File: src/rtl/temp_uart_report_pkg.sv
// temp_uart_report_pkg: shared ASCII codes, FSM states, DS18B20 format constants
// and the double-dabble step used by the temperature report block.
package temp_uart_report_pkg;

    typedef enum logic [1:0] {S_IDLE, S_CONV, S_LOAD, S_SEND} state_t;

    localparam logic [7:0] ASCII_PLUS  = 8'h2B;
    localparam logic [7:0] ASCII_MINUS = 8'h2D;
    localparam logic [7:0] ASCII_DOT   = 8'h2E;
    localparam logic [7:0] ASCII_C     = 8'h43;
    localparam logic [7:0] ASCII_CR    = 8'h0D;
    localparam logic [7:0] ASCII_LF    = 8'h0A;
    localparam logic [7:0] ASCII_ZERO  = 8'h30;

    localparam int FRAC_BITS = 4;
    localparam int SIGN_BIT  = 15;
    localparam int LAST_CHAR = 8;

    // {hundreds, tens, units, binary}: add 3 to any digit >= 5, then shift left
    function automatic logic [19:0] dd_step(input logic [19:0] v);
        logic [19:0] t;
        t = v;
        for (int i = 0; i < 3; i++)
            if (t[8+4*i +: 4] >= 4'd5) t[8+4*i +: 4] = t[8+4*i +: 4] + 4'd3;
        return {t[18:0], 1'b0};
    endfunction

endpackage

File: src/rtl/temp_uart_report_uart_tx.sv
// temp_uart_report_uart_tx: 8N1 LSB-first UART transmitter; done pulses in the
// last cycle of the stop bit so the next start can follow with one idle cycle.
module temp_uart_report_uart_tx #(
    parameter int CLKS_PER_BIT = 104
) (
    input  logic       i_clk,
    input  logic       i_rst_n,
    input  logic       i_start,
    input  logic [7:0] i_data,
    output logic       o_tx,
    output logic       o_busy,
    output logic       o_done
);

    localparam int CW = $clog2(CLKS_PER_BIT);
    localparam logic [CW-1:0] LAST = CW'(CLKS_PER_BIT - 1);

    logic          r_busy;
    logic          r_tx;
    logic [CW-1:0] r_cnt;
    logic [3:0]    r_bit;
    logic [8:0]    r_frame;

    always_ff @(posedge i_clk or negedge i_rst_n) begin
        if (!i_rst_n) begin
            r_busy  <= 1'b0;
            r_tx    <= 1'b1;
            r_cnt   <= '0;
            r_bit   <= '0;
            r_frame <= '0;
        end else if (!r_busy) begin
            if (i_start) begin
                r_busy  <= 1'b1;
                r_tx    <= 1'b0;
                r_frame <= {1'b1, i_data};
                r_cnt   <= '0;
                r_bit   <= '0;
            end
        end else if (r_cnt == LAST) begin
            r_cnt <= '0;
            if (r_bit == 4'd9) begin
                r_busy <= 1'b0;
                r_tx   <= 1'b1;
            end else begin
                r_bit   <= r_bit + 4'd1;
                r_tx    <= r_frame[0];
                r_frame <= {1'b1, r_frame[8:1]};
            end
        end else begin
            r_cnt <= r_cnt + 1'b1;
        end
    end

    assign o_tx   = r_tx;
    assign o_busy = r_busy;
    assign o_done = r_busy && (r_bit == 4'd9) && (r_cnt == LAST);

endmodule

File: src/rtl/temp_uart_report.sv
// temp_uart_report: converts each raw DS18B20 sample to "sDDD.FC\r\n" and
// streams it over 8N1 UART; samples arriving mid-frame are dropped and flagged.
module temp_uart_report
    import temp_uart_report_pkg::*;
#(
    parameter int CLK_HZ = 12_000_000,
    parameter int BAUD   = 115_200
) (
    input  logic        i_clk,
    input  logic        i_rst_n,
    input  logic        i_temp_valid,
    input  logic [15:0] i_temp,
    output logic        o_busy,
    output logic        o_drop,
    output logic        o_tx
);

    localparam int CLKS_PER_BIT = CLK_HZ / BAUD;

    state_t      r_state, w_next;
    logic        r_sign;
    logic [3:0]  r_tenths;
    logic [19:0] r_dd;
    logic [2:0]  r_cnt;
    logic [3:0]  r_idx;
    logic        r_drop;

    logic [11:0] w_mag;
    logic [7:0]  w_prod;
    logic        w_start;
    logic [7:0]  w_char;
    logic        w_done;
    logic        w_tx_busy;
    logic        w_unused;

    // low 12 bits of the two's-complement negation depend only on the low 12 input bits
    assign w_mag    = i_temp[SIGN_BIT] ? (~i_temp[11:0] + 12'd1) : i_temp[11:0];
    assign w_prod   = {1'b0, w_mag[FRAC_BITS-1:0], 3'b000} + {3'b000, w_mag[FRAC_BITS-1:0], 1'b0};
    assign w_unused = ^{i_temp[14:12], w_prod[3:0], w_tx_busy};

    always_ff @(posedge i_clk or negedge i_rst_n) begin
        if (!i_rst_n) r_state <= S_IDLE;
        else          r_state <= w_next;
    end

    always_comb begin
        w_next  = r_state;
        w_start = 1'b0;
        case (r_state)
            S_IDLE: if (i_temp_valid) w_next = S_CONV;
            S_CONV: if (r_cnt == 3'd7) w_next = S_LOAD;
            S_LOAD: begin
                w_start = 1'b1;
                w_next  = S_SEND;
            end
            S_SEND: if (w_done) w_next = (r_idx == 4'(LAST_CHAR)) ? S_IDLE : S_LOAD;
            default: w_next = S_IDLE;
        endcase
    end

    always_ff @(posedge i_clk or negedge i_rst_n) begin
        if (!i_rst_n) begin
            r_sign   <= 1'b0;
            r_tenths <= '0;
            r_dd     <= '0;
            r_cnt    <= '0;
            r_idx    <= '0;
            r_drop   <= 1'b0;
        end else begin
            r_drop <= i_temp_valid && (r_state != S_IDLE);
            if (r_state == S_IDLE && i_temp_valid) begin
                r_sign   <= i_temp[SIGN_BIT];
                r_tenths <= w_prod[7:4];
                r_dd     <= {12'd0, w_mag[11:4]};
                r_cnt    <= '0;
            end
            if (r_state == S_CONV) begin
                r_dd  <= dd_step(r_dd);
                r_cnt <= r_cnt + 3'd1;
            end
            if (r_state == S_SEND && w_done)
                r_idx <= (r_idx == 4'(LAST_CHAR)) ? 4'd0 : r_idx + 4'd1;
        end
    end

    always_comb begin
        w_char = ASCII_LF;
        case (r_idx)
            4'd0: w_char = r_sign ? ASCII_MINUS : ASCII_PLUS;
            4'd1: w_char = ASCII_ZERO + {4'h0, r_dd[19:16]};
            4'd2: w_char = ASCII_ZERO + {4'h0, r_dd[15:12]};
            4'd3: w_char = ASCII_ZERO + {4'h0, r_dd[11:8]};
            4'd4: w_char = ASCII_DOT;
            4'd5: w_char = ASCII_ZERO + {4'h0, r_tenths};
            4'd6: w_char = ASCII_C;
            4'd7: w_char = ASCII_CR;
            default: w_char = ASCII_LF;
        endcase
    end

    temp_uart_report_uart_tx #(.CLKS_PER_BIT(CLKS_PER_BIT)) u_tx (
        .i_clk   (i_clk),
        .i_rst_n (i_rst_n),
        .i_start (w_start),
        .i_data  (w_char),
        .o_tx    (o_tx),
        .o_busy  (w_tx_busy),
        .o_done  (w_done)
    );

    assign o_busy = (r_state != S_IDLE);
    assign o_drop = r_drop;

endmodule

File: config.mk
export PLATFORM = asap7
export DESIGN_NAME = temp_uart_report
export DESIGN_NICKNAME = d
export VERILOG_FILES = /design/src/rtl/temp_uart_report_pkg.sv /design/src/rtl/temp_uart_report_uart_tx.sv /design/src/rtl/temp_uart_report.sv
export SDC_FILE = /design/constraint.sdc
export NUM_CORES = 1
export LEC_CHECK = 0
export CORE_UTILIZATION = 30
export CORNER = TC
export DETAILED_ROUTE_END_ITERATION = 10
export DONT_BUFFER_PORTS = 1
export GPL_TIMING_DRIVEN = 1
export SLEW_MARGIN = 20
export SYNTH_ARGS = -nofsm -noshare
export SYNTH_HDL_FRONTEND = slang
export SYNTH_SLANG_ARGS = --single-unit
File: constraint.sdc
# times in ps, capacitances in fF
create_clock -name i_clk -period 426 [get_ports i_clk]
set_input_delay 85.2 -clock i_clk [delete_from_list [all_inputs] [get_ports i_clk]]
set_output_delay 85.2 -clock i_clk [all_outputs]
set_load 5 [all_outputs]
# Yosys cells after proc, flatten, opt, wreduce, memory -nomap -nowiden
# Cells that the tools add are included.
[word_totals]
reg_bits = 57
output_inout_bits = 3
word_cells = 97
[op_classes]
addsub = 13
magnitude_cmp = 3
eq_ne = 19
mux = 36
bitwise = 1
reduce_logical = 13
[ops]
columns = ["op", "count"]
rows = [
  ["$pmux W7 S8", 1],
  ["$mux W20", 2],
  ["$mux W9", 4],
  ["$add A6 B4 Y7 const A", 4],
  ["$mux W4", 7],
  ["$mux W7", 3],
  ["$eq A4 B3 Y1 const B", 4],
  ["$add A12 B1 Y12 const B", 1],
  ["$ge A4 B3 Y1 const B", 3],
  ["$mux W12", 1],
  ["$mux W3", 4],
  ["$not A12 Y12", 1],
  ["$ne A2 B2 Y1 const B", 5],
  ["$mux W1", 9],
  ["$add A4 B1 Y4 const B", 2],
  ["$add A4 B2 Y4 const B", 2],
  ["$add A7 B5 Y8", 1],
  ["$eq A4 B2 Y1 const B", 2],
  ["$eq A4 B4 Y1 const B", 2],
  ["$mux W2", 4],
  ["$pmux W2 S4", 1],
  ["$add A7 B1 Y7 const B", 1],
  ["$eq A7 B7 Y1 const B", 1],
  ["$reduce_and A3 Y1", 2],
  ["11 further kinds", 18],
]

# Depth between registers and ports, before layout
# Gate-level depths: netlist (run 1).
[depth]
word_depth = 5
ltp_mapped = 8
ltp_nobuf = 7

# By module
# Synthesis (run 1) repeated with hierarchy kept, for this count alone.
[unflattened]
hier_cells = 387
area_unflattened_um2 = 53.144
[modules_own_cells]
columns = ["module", "instances", "cells_each", "area_per_inst_um2", "seq_area_each_um2"]
rows = [
  ["temp_uart_report", 1, 270, 35.473, 13.268],
  ["temp_uart_report_uart_tx", 1, 117, 17.671, 8.340],
]

# Worst setup path after synthesis (run 1)
# No wires, ideal clock.
[synth_timing]
kind = "input-to-reg"
from = "in i_temp[15]"
to = "reg r_tenths[1]"
setup_time_ps = 19.1
arrival_time_ps = 321.3
required_time_ps = 406.9
slack_ps = 85.7
cell_stages = 8
cell_sequence = "BUFx2 > BUFx2 > AND2x2 > XNOR2x2 > FAx1 > XNOR2x2 > XNOR2x2 > AO21x1"
[synth_between]
elab_chain_cells = 2
[synth_lines]
columns = ["element", "line", "text"]
rows = [
  ["start, declared", "temp_uart_report.sv:12", "input logic [15:0] i_temp,"],
  ["$mux W12", "temp_uart_report.sv:37", "assign w_mag = i_temp[SIGN_BIT] ? (~i_temp[11:0] + 12'd1) : i_temp[11:0];"],
  ["$add A7 B5 Y8", "temp_uart_report.sv:38", "assign w_prod = {1'b0, w_mag[FRAC_BITS-1:0], 3'b000} + {3'b000, w_mag[FRAC_BITS-1:0], 1'b0};"],
  ["end signal, assigned", "temp_uart_report.sv:73", "r_tenths <= w_prod[7:4];"],
  ["end, declared", "temp_uart_report.sv:22", "logic [3:0] r_tenths;"],
]
# No other way between the ends.
# A chain may end at the register's enable or synchronous reset.

# Worst setup path after layout (run 1)
[layout_timing]
from = "reg u_tx.r_cnt[1]"
to = "reg r_idx[3]"
[layout_between]
elab_chain_cells = 3
[layout_lines]
columns = ["element", "line", "text"]
rows = [
  ["start, declared", "temp_uart_report_uart_tx.sv:20", "logic [CW-1:0] r_cnt;"],
  ["start signal, assigned", "temp_uart_report_uart_tx.sv:50", "r_cnt <= r_cnt + 1'b1;"],
  ["$eq A7 B7 Y1", "temp_uart_report_uart_tx.sv:56", "assign o_done = r_busy && (r_bit == 4'd9) && (r_cnt == LAST);"],
  ["$logic_and A1 B1 Y1", "temp_uart_report_uart_tx.sv:56", ""],
  ["$logic_and A1 B1 Y1", "temp_uart_report.sv:81", "if (r_state == S_SEND && w_done)"],
  ["end signal, assigned", "temp_uart_report.sv:82", "r_idx <= (r_idx == 4'(LAST_CHAR)) ? 4'd0 : r_idx + 4'd1;"],
  ["end, declared", "temp_uart_report.sv:25", "logic [3:0] r_idx;"],
]
# No other way between the ends.

==> flow_metrics.tcl, run 1 <==
set metrics [dict create \
    p_switching_uw 229 \
    layout_min_cycle_time_ps 347 \
    ys_seq_area_share_pct 40.6 \
    synth-simple-area-share_pct 20.5 \
    dp_slack_ps 80.7 \
    syn_area_um2 53.2 \
    core_area_um2 176 \
    crit_path_end_kind "register" \
    viasPerCell 6.89 \
    r2r_setup_slack_ps 79 \
    arrival_ps 404 \
    clkPwrFrac_pct 22.3 \
    port_buffers 0 \
    worst_pin_slew_ps 135 \
    grt_pass1_wl_mm 1.57 \
    syn_inst 386 \
    drt_iter0_markers 128 \
    synth_comb_area_leader "compound AO/OA/AOI/OAI gates" \
    slowest_stage "DFFASRHQNx1" \
    hold_ws_ps 23.1 \
    layout.nets 450 \
    num_rows 49 \
    max_stage_delay_ps 81 \
    path_buf_inv 0 \
    place_hpwl_um 657 \
    drc 0 \
    die_area_um2 234 \
    dpl_cell_area_um2 56.7 \
    switching_share_pct 35.4 \
    drv_slew 0 \
    cts_buffers 9 \
    ant_nets 0 \
    ios 22 \
    critPathLaunch "u_tx.r_cnt[1]" \
    hold_violations 0 \
    period_share_pct 81.5 \
    drive_gt1_share_pct 20.7 \
    run_status "finished clean" \
    synth_largest_area_cell "DFFASRHQNx1" \
    vias 3666 \
    initial_core_util_pct 30.2 \
    overflow 0 \
    synth_top_area_share_pct 40.6 \
    p_per_area_nw_per_um2 11000 \
    die_h_um 15.3 \
    ir_drop_mv 2.05 \
    grt_usage_pct 5.23 \
    startpoint_type "register" \
    grt_pass1_vias 3398 \
    clkTransAtPathRegs_ps 20 \
    finClkSkew_ps 4.02 \
    fp.dieW_um 15.3 \
    seqPwrFrac_pct 43.3 \
    synthTopCellsByArea "DFFASRHQNx1 (41%), AO21x1 (8.6%), OAI21x1 (4.6%)" \
    synthAdderAreaFrac_pct 0.384 \
    wl_per_cell_um 1.78 \
    hold_start "i_temp_valid" \
    yosys_warnings 1 \
    cp_data_required_time_ps 482 \
    clock_latency_ps 63 \
    worstSetupPathType "register to register" \
    fin_setup_tns_ps 0 \
    p_leak_uw 0.0391 \
    max_freq_mhz 2880 \
    tritoncts "done" \
    cts_sinks 57 \
    hp-class "input pin to register" \
    slew_headroom_pct 57.7 \
    combPwrFrac_pct 34.4 \
    yosys.cell_types.count 32 \
    maxCapViolations 0 \
    setup_viol 0 \
    crit_path_max_fanout 8 \
    syn_avg_cell_area_um2 0.138 \
    power.total_uw 648 \
    area_delta_synth_final_pct 10.8 \
    root_buffer "BUFx4" \
    crit_family "simple AND/OR/NAND/NOR gates" \
    p_int_uw 419 \
    grt_max_degree 58 \
    antenna_cells 0 \
    cts_buffer_depth 2 \
    gp_congestion 0.564 \
    crit_chain "OR3x1 > OR5x1 > OR4x1 > OR4x1 > OA211x2" \
    rsz0062_at_grt "no" \
    htreeDepth 3 \
    fillers 796 \
    drt_first_pass_iters 4 \
    routed_wl_um 945 \
    timing.rr.start "u_tx.r_cnt[1]" \
    synthXorXnorAreaFrac_pct 4.83 \
    path_common_cell "OR4x1" \
    synth_seq_cells 57 \
    fin_ws_ps 78.7 \
    synth_compound_area_share_pct 26.5 \
    fin_area_um2 58.9 \
]
==> per-stage QoR <==
step	cells	utilization, %
5_1_grt	532	33.5
3_3_place_gp	516	32.3
6_report	532	33.5
4_1_cts	532	33.5
3_5_place_dp	516	32.3
2_1_floorplan	442	-
==> area by class of cell <==
cell class                 instances  area [µm²]  share of cell area [%]
clock buffer                      15        1.98                    3.37
multi-input combinational        264        27.7                    47.1
tap                               98        2.86                    4.85
tie                               57        2.49                    4.23
sequential                        57        21.6                    36.7
timing repair buffer               7       0.700                    1.19
inverter                          34        1.49                    2.53
==> worst paths after layout <==
path,to,cells after the start
worst max-delay path,r_idx[3],5
worst min-delay path,o_drop,1
worst max register to register,r_idx[3],5
worst min register to register,r_dd[8],1
max in group asynchronous,u_tx.o_tx,1
min in group asynchronous,u_tx.r_bit[3],1
==> power by group through the flow <==
stage	clock network, µW	logic [µW]	registers, µW
after floorplan	0	222	264
after global placement	0	215	283
after detailed placement	0	219	285
after CTS	146	223	281
after global routing	152	235	286
final	144	223	281
==> worst reg2reg max path, stage delays in order (launching register included) <==
cell	delay (ps)
DFFASRHQNx1	81
OR3x1	46
OR5x1	65
OR4x1	68
OR4x1	45
OA211x2	36
==> logic make-up (layout without fill, tap and decap cells) <==
kind of cell | Yosys count | count (layout)
fa+ha+maj | 1 | 1
flops | 57 | 57
xor+xnor | 16 | 16
buf+inv | 64 | 56
compound gates | 128 | 128
other cells | 1 | 57
simple gates | 119 | 119
==> synthesized netlist by cell type <==
master       instances
AOI211x1             1
BUFx6f               1
OAI22x1             11
OA31x2               2
OA21x2              16
AOI21x1              5
AO32x1               8
TIEHIx1              1
OA22x2               2
AND4x1               4
BUFx2               28
AO21x1              52
AND3x1               9
OA211x2              7
XNOR2x2             10
AO22x1               1
AND5x1               4
AND2x2              17
NAND2x1             25
NOR3x1               1
OAI21x1             21
INVx1               34
BUFx3                1
AO31x2               2
DFFASRHQNx1         57
OR2x2                6
OR4x1               13
OR3x1               25
FAx1                 1
XOR2x2               6
OR5x1                2
NOR2x1              13
==> repair_timing <==
action | 4_1_cts | 5_1_grt
setup buffers | 0 | 0
hold buffers | 1 | 0
hold endpoints to repair | 57 | 0
==> flip-flops by register name, indices dropped and copies added (netlist names), 2 cells and up <==
signal / count
u_tx.r_cnt: 7
r_state: 2
r_tenths: 4
r_dd: 20
r_cnt: 3
u_tx.r_bit: 4
u_tx.r_frame: 9
r_idx: 4
==> metal layers <==
layer / share of wire, % / vias up / GRT usage (%) / wire length (µm)
M1: - / 1381 / - / -
M2: 40 / 2094 / 11.5 / 376
M3: 50 / 171 / 10.4 / 473
M4: 8.3 / 20 / 2.33 / 78
M5: 1.8 / 0 / 1.46 / 17
M6: 0 / 0 / 0 / 0
M7: 0 / - / 0 / 0
==> layout by cell type, fill, tap and decap left out, types with 9 or more instances in the layout <==
master / count
INVx1: 34
AO21x1: 52
OR4x1: 13
AND2x2: 17
TIEHIx1: 57
OA21x2: 16
BUFx4: 9
OR3x1: 25
DFFASRHQNx1: 57
NOR2x1: 13
XNOR2x2: 10
NAND2x1: 25
OAI22x1: 11
OAI21x1: 21
AND3x1: 9
No activity file was read; power rests on OpenSTA's default activity.
==> inputs of run 2 (changes only) <==
--- a/config.mk
+++ b/config.mk
@@ -5,6 +5,7 @@
 export SDC_FILE = /design/constraint.sdc
 export NUM_CORES = 1
 export LEC_CHECK = 0
+export ABC_AREA = 1
 export CORE_UTILIZATION = 30
 export CORNER = TC
 export DETAILED_ROUTE_END_ITERATION = 10
==> constraint.sdc (replaced) <==
# times in ps, capacitances in fF
create_clock -name i_clk -period 320 [get_ports i_clk]
set_input_delay 64 -clock i_clk [delete_from_list [all_inputs] [get_ports i_clk]]
set_output_delay 64 -clock i_clk [all_outputs]
set_load 5 [all_outputs]
==> run 2 against run 1 <==
Non-clock buffer count rose by 5. Hold slack got worse by 20 ps. Register-to-register slack got worse by 36 ps. Cell area rose by 8.0%. Final cell count rose by 14%. Die area rose by 5.6%. Setup slack got worse by 60 ps.
==> flow_metrics.tcl, run 2 <==
set metrics [dict create \
    ios 22 \
    crit_path_max_fanout 7 \
    syn_area_um2 56.6 \
    top_regs "r_dd (20), u_tx.r_frame (9), u_tx.r_cnt (7)" \
    synthXorXnorAreaFrac_pct 4.25 \
    drv_slew 0 \
    slowest_stage "DFFASRHQNx1" \
    worstSetupPathType "register to primary output" \
    crit_family "flip-flops" \
    core_area_um2 184 \
    run_status "finished clean" \
    routed_wl_um 964 \
    synth-simple-area-share_pct 23.9 \
    synth_top_area_share_pct 38.2 \
    wl_per_cell_um 1.59 \
    r2r-end "u_tx.r_frame[7]" \
    gp_congestion 0.542 \
    grt_max_degree 58 \
    startpoint_type "register" \
    grt_pass1_vias 3585 \
    r2r_setup_slack_ps 43 \
    syn_avg_cell_area_um2 0.129 \
    synth_seq_cells 57 \
    cp_data_required_time_ps 256 \
    p_per_area_nw_per_um2 5080 \
    cts_buffers 9 \
    yosys_warnings 1 \
    maxCapViolations 0 \
    synthTopCellsByArea "DFFASRHQNx1 (38%), OAI21x1 (10%), NAND2x1 (8.8%)" \
    ys_seq_area_share_pct 38.2 \
    cts_setup_buffers 0 \
    p_leak_uw 0.0494 \
    fin_setup_tns_ps 0 \
    finClkSkew_ps 3.72 \
    hold_start "i_temp[9]" \
    worst_hold_path.endpoint "r_dd[5]" \
    htreeDepth 3 \
    layout.nets 523 \
    die_h_um 15.7 \
    synth_comb_area_leader "compound AO/OA/AOI/OAI gates" \
    overflow 0 \
    drive_gt1_share_pct 15.7 \
    drc 0 \
    async_reset_ff_share_pct 100 \
    final_cell_mix "INVx1 (79), NAND2x1 (57), DFFASRHQNx1 (57), TIEHIx1 (57), OAI21x1 (49)" \
    worst_pin_slew_ps 91.9 \
    multi_input_area_um2 29.9 \
    fp.dieW_um 15.7 \
    fillers 872 \
    syn_inst 437 \
    crit_chain "BUFx3 > AND2x2 > INVx1" \
    rsz0062_at_grt "no" \
    ant_nets 0 \
    synthFlopType "DFFASRHQNx1" \
    root_buffer "BUFx4" \
    period_share_pct 94.1 \
    top_register "r_dd" \
    grt_pass1_wl_mm 1.65 \
    max_stage_delay_ps 77 \
    arrival_ps 237 \
    whs_path_depth 2 \
    max_freq_mhz 3320 \
    cts_buffer_depth 2 \
    ir_drop_mv 1.58 \
    drt_iter0_markers 63 \
    layout_min_cycle_time_ps 301 \
    vias 3685 \
    hold_ws_ps 2.88 \
    drt_first_pass_iters 3 \
    setup_viol 0 \
    viasPerCell 6.06 \
    area_delta_synth_final_pct 12.4 \
    grt_usage_pct 5.13 \
    clock_latency_ps 63 \
    synth_largest_area_cell "DFFASRHQNx1" \
    layout_commonest_cell "INVx1" \
    crit_path_end_kind "primary output" \
    largest_register_ffs 20 \
    seq_area_um2 21.6 \
    die_area_um2 247 \
    timing.rr.start "u_tx.r_cnt[0]" \
    port_buffers 0 \
    hold_violations 0 \
    synthAdderAreaFrac_pct 0.361 \
    synth_commonest_cells "INVx1 (79), DFFASRHQNx1 (57), NAND2x1 (57), OAI21x1 (49), AO21x1 (37)" \
    cts_hold_buffers 1 \
    antenna_cells 0 \
    place_hpwl_um 748 \
    rr_worst_depth 7 \
    path_buf_inv 2 \
    yosysMostFrequentCell "INVx1" \
    cts_sinks 57 \
    yosys.cell_types.count 31 \
    clkTransAtPathRegs_ps 23 \
    num_rows 50 \
    tritoncts "done" \
    slew_headroom_pct 71.3 \
    hp-class "input pin to register" \
    initial_core_util_pct 30.7 \
    synth_compound_area_share_pct 24.3 \
]
run 2: changes by cell type after synthesis, sizes merged, moves of 9 or more:
cell	delta
OR4	-11
NOR2	+23
OR3	-20
OAI21	+28
INV	+50
XNOR2	-9
NAND2	+36
AO21	-15
OA21	-12
BUF	-17
run 2: stage by stage:
stage / power [µW] / utilization [%] / std cells / setup WS (ps) / area (µm²)
finish: 323 / 34.5 / 608 / 18.9 / 63.6
global route: 336 / 34.5 / 608 / 7.30 / 63.6
CTS: 327 / 34.5 / 608 / 15.9 / 63.6
detailed placement: 153 / 33.4 / 591 / 46.4 / 61.7
global placement: 152 / 33.4 / 591 / 49.7 / 61.7
floorplan: 152 / - / 493 / 53.6 / 59.0
run 2: layer usage:
layer	global-route usage, %	routed length (µm)	up-vias
M7	0	0	-
M6	0	0	0
M5	1.21	14	0
M4	2.35	69	11
M3	10.6	492	106
M2	10.8	388	2089
M1	-	-	1479
run 2: cell type report:
cell class	instances	share of cell area, %
clock buffers	11	2.04
clock inverters	5	0.711
inverters	84	5.89
multi-input cells	282	47.0
flip-flops and latches	57	34.0
well taps	100	4.59
tie cells	57	3.92
repair buffers	12	1.88
run 2: worst max-delay path by stage:
stage | depth (start not counted) | to | start | slack, ps
5_1_grt | 3 | o_busy | r_state[1] | 7
3_5_place_dp | 8 | r_tenths[1] | i_temp[15] | 46
2_1_floorplan | 7 | u_tx.r_bit[1] | u_tx.r_bit[0] | 54
4_1_cts | 3 | o_busy | r_state[1] | 16
6_report | 3 | o_busy | r_state[1] | 19
3_3_place_gp | 8 | r_tenths[1] | i_temp[15] | 50
run 2: worst register-to-register path, delay by kind of cell (launching register included):
family | cells | stage delay, ps
AO/OA/AOI/OAI | 2 | 56
flip-flops | 1 | 79
AND/OR/NAND/NOR | 5 | 134
run 2: cells by family after synthesis:
kind of cell    count (synthesis)
simple gates                  141
buf+inv                        97
other cells                     1
flops                          57
compound gates                125
xor+xnor                       15
fa+ha+maj                       1
run 2: power breakdown:
part	switching (µW)	internal [µW]
clock	87.7	81.8
combinational	18.9	10.4
sequential	0.0625	124
total	107	216
==> inputs of run 3 (changes only) <==
--- a/config.mk
+++ b/config.mk
@@ -5,7 +5,7 @@
 export SDC_FILE = /design/constraint.sdc
 export NUM_CORES = 1
 export LEC_CHECK = 0
-export ABC_AREA = 1
+export ABC_AREA = 0
 export CORE_UTILIZATION = 30
 export CORNER = TC
 export DETAILED_ROUTE_END_ITERATION = 10
==> run 3 against run 2 <==
Die area shrank 5.3%. Sequential share of layout area grew 2.0 points. Setup slack lost 9.7 ps. Sequential power grew to 3.0 times the previous value. Fmax shrank 3.1%. Sequential cell count is the same. Via count shrank 0.41%. Register-to-register slack lost 34 ps. Combinational power grew to 11 times the previous value. Critical path depth grew 2.
==> flow_metrics.tcl, run 3 (synthesized netlist as in run 1, its figures left out) <==
set metrics [dict create \
    run_status "finished clean" \
    final_cell_mix "DFFASRHQNx1 (57), TIEHIx1 (57), AO21x1 (52)" \
    place_hpwl_um 674 \
    gp_congestion 0.546 \
    ir_drop_mv 2.82 \
    p_per_area_nw_per_um2 14300 \
    area_delta_synth_final_pct 12.8 \
    vias 3670 \
    grt_usage_pct 5.22 \
    worst_pin_slew_ps 90.5 \
    grt_pass1_vias 3452 \
    top_regs "r_dd (20), u_tx.r_frame (9), u_tx.r_cnt (7)" \
    core_area_um2 176 \
    arrival_ps 355 \
    cp_data_required_time_ps 364 \
    grt_max_degree 58 \
    max_freq_mhz 3220 \
    startpoint_type "register" \
    top_register "r_dd" \
    setup_viol 0 \
    r2r_setup_slack_ps 9 \
    viasPerCell 6.72 \
    grt_pass1_wl_mm 1.60 \
    timing.rr.start "u_tx.r_cnt[2]" \
    power.total_uw 856 \
    overflow 0 \
    clock_latency_ps 62 \
    root_buffer "BUFx4" \
    die_h_um 15.3 \
    layout.nets 464 \
    num_rows 49 \
    die_area_um2 234 \
    cts_buffer_depth 2 \
    drive_gt1_share_pct 23.2 \
    hold_ws_ps 5.74 \
    hp-class "input pin to register" \
    clkTransAtPathRegs_ps 21 \
    whs_path_depth 1 \
    maxCapViolations 0 \
    port_buffers 0 \
    hold_violations 0 \
    layout_min_cycle_time_ps 311 \
    cts_sinks 57 \
    cts_buffers 9 \
    antenna_cells 0 \
    period_share_pct 97.1 \
    wl_per_cell_um 1.74 \
    r2r-end "r_idx[2]" \
    tritoncts "done" \
    htreeDepth 3 \
    slew_headroom_pct 71.7 \
    ios 22 \
    rsz0062_at_grt "no" \
    largest_register_ffs 20 \
    drc 0 \
    routed_wl_um 948 \
    crit_path_end_kind "register" \
    drv_slew 0 \
    ant_nets 0 \
    fp.dieW_um 15.3 \
    worst_hold_path.endpoint "r_sign" \
    rr_worst_depth 5 \
    initial_core_util_pct 30.2 \
    hold_start "i_temp[15]" \
    p_leak_uw 0.0416 \
    finClkSkew_ps 3.62 \
    crit_path_max_fanout 8 \
    drt_iter0_markers 87 \
    drt_first_pass_iters 4 \
    worstSetupPathType "register to register" \
]
==> run 3: per-stage QoR <==
step | util [%] | TNS (ps) | cells | instance area, µm² | setup slack [ps]
after floorplan | - | -2.00 | 442 | 55.6 | -1.12
after global placement | 33.0 | 0 | 529 | 58.0 | 15.7
after detailed placement | 33.0 | 0 | 529 | 58.0 | 13.7
after CTS | 34.1 | 0 | 545 | 59.9 | 9.56
after global routing | 34.1 | 0 | 546 | 60.0 | 0.0903
final | 34.1 | 0 | 546 | 60.0 | 9.24
==> run 3: cell type report <==
class,instances,area [µm²]
Fill cell,823,116
Multi-Input combinational cell,264,27.7
Sequential cell,57,21.6
Tap cell,98,2.86
Tie cell,57,2.49
Timing Repair Buffer,21,2.03
Clock buffer,12,1.50
Inverter,34,1.49
Clock inverter,3,0.262
==> run 3: how the worst max path moves through the flow <==
stage | depth (start not counted) | startpoint | to
2_1_floorplan | 6 | u_tx.r_cnt[1] | r_idx[2]
3_3_place_gp | 5 | u_tx.r_cnt[0] | r_idx[2]
3_5_place_dp | 5 | u_tx.r_cnt[2] | r_idx[2]
4_1_cts | 5 | u_tx.r_cnt[2] | r_idx[2]
5_1_grt | 5 | u_tx.r_cnt[0] | r_idx[2]
6_report | 5 | u_tx.r_cnt[2] | r_idx[2]
==> run 3: per-layer routing <==
layer  GRT usage [%]  vias to the layer above  wire, µm
M1                 -                     1409         -
M2              11.7                     2085       377
M3              10.6                      160       489
M4              1.88                       16        69
M5              1.19                        0        13
M6                 0                        0         0
M7                 0                        -         0
==> run 3: worst max-delay path: stages, from the launching register on <==
cell	delay, ps
DFFASRHQNx1	63
OR3x1	41
OR5x1	52
OR4x1	64
OR3x1	42
XNOR2x2	30
==> run 3: power by group <==
| group | leakage, µW | switching (µW) | internal (µW) | total (µW) |
|---|---|---|---|---|
| registers | 0.00917 | 89.4 | 280 | 370 |
| logic | 0.0302 | 143 | 170 | 313 |
| clock network | 0.00223 | 82.1 | 91.1 | 173 |
| total | 0.0416 | 314 | 542 | 856 |
==> run 3: timing repair <==
action | CTS | global route
hold endpoints to repair | 57 | 1
hold buffers | 1 | 1
setup buffers | 0 | 0
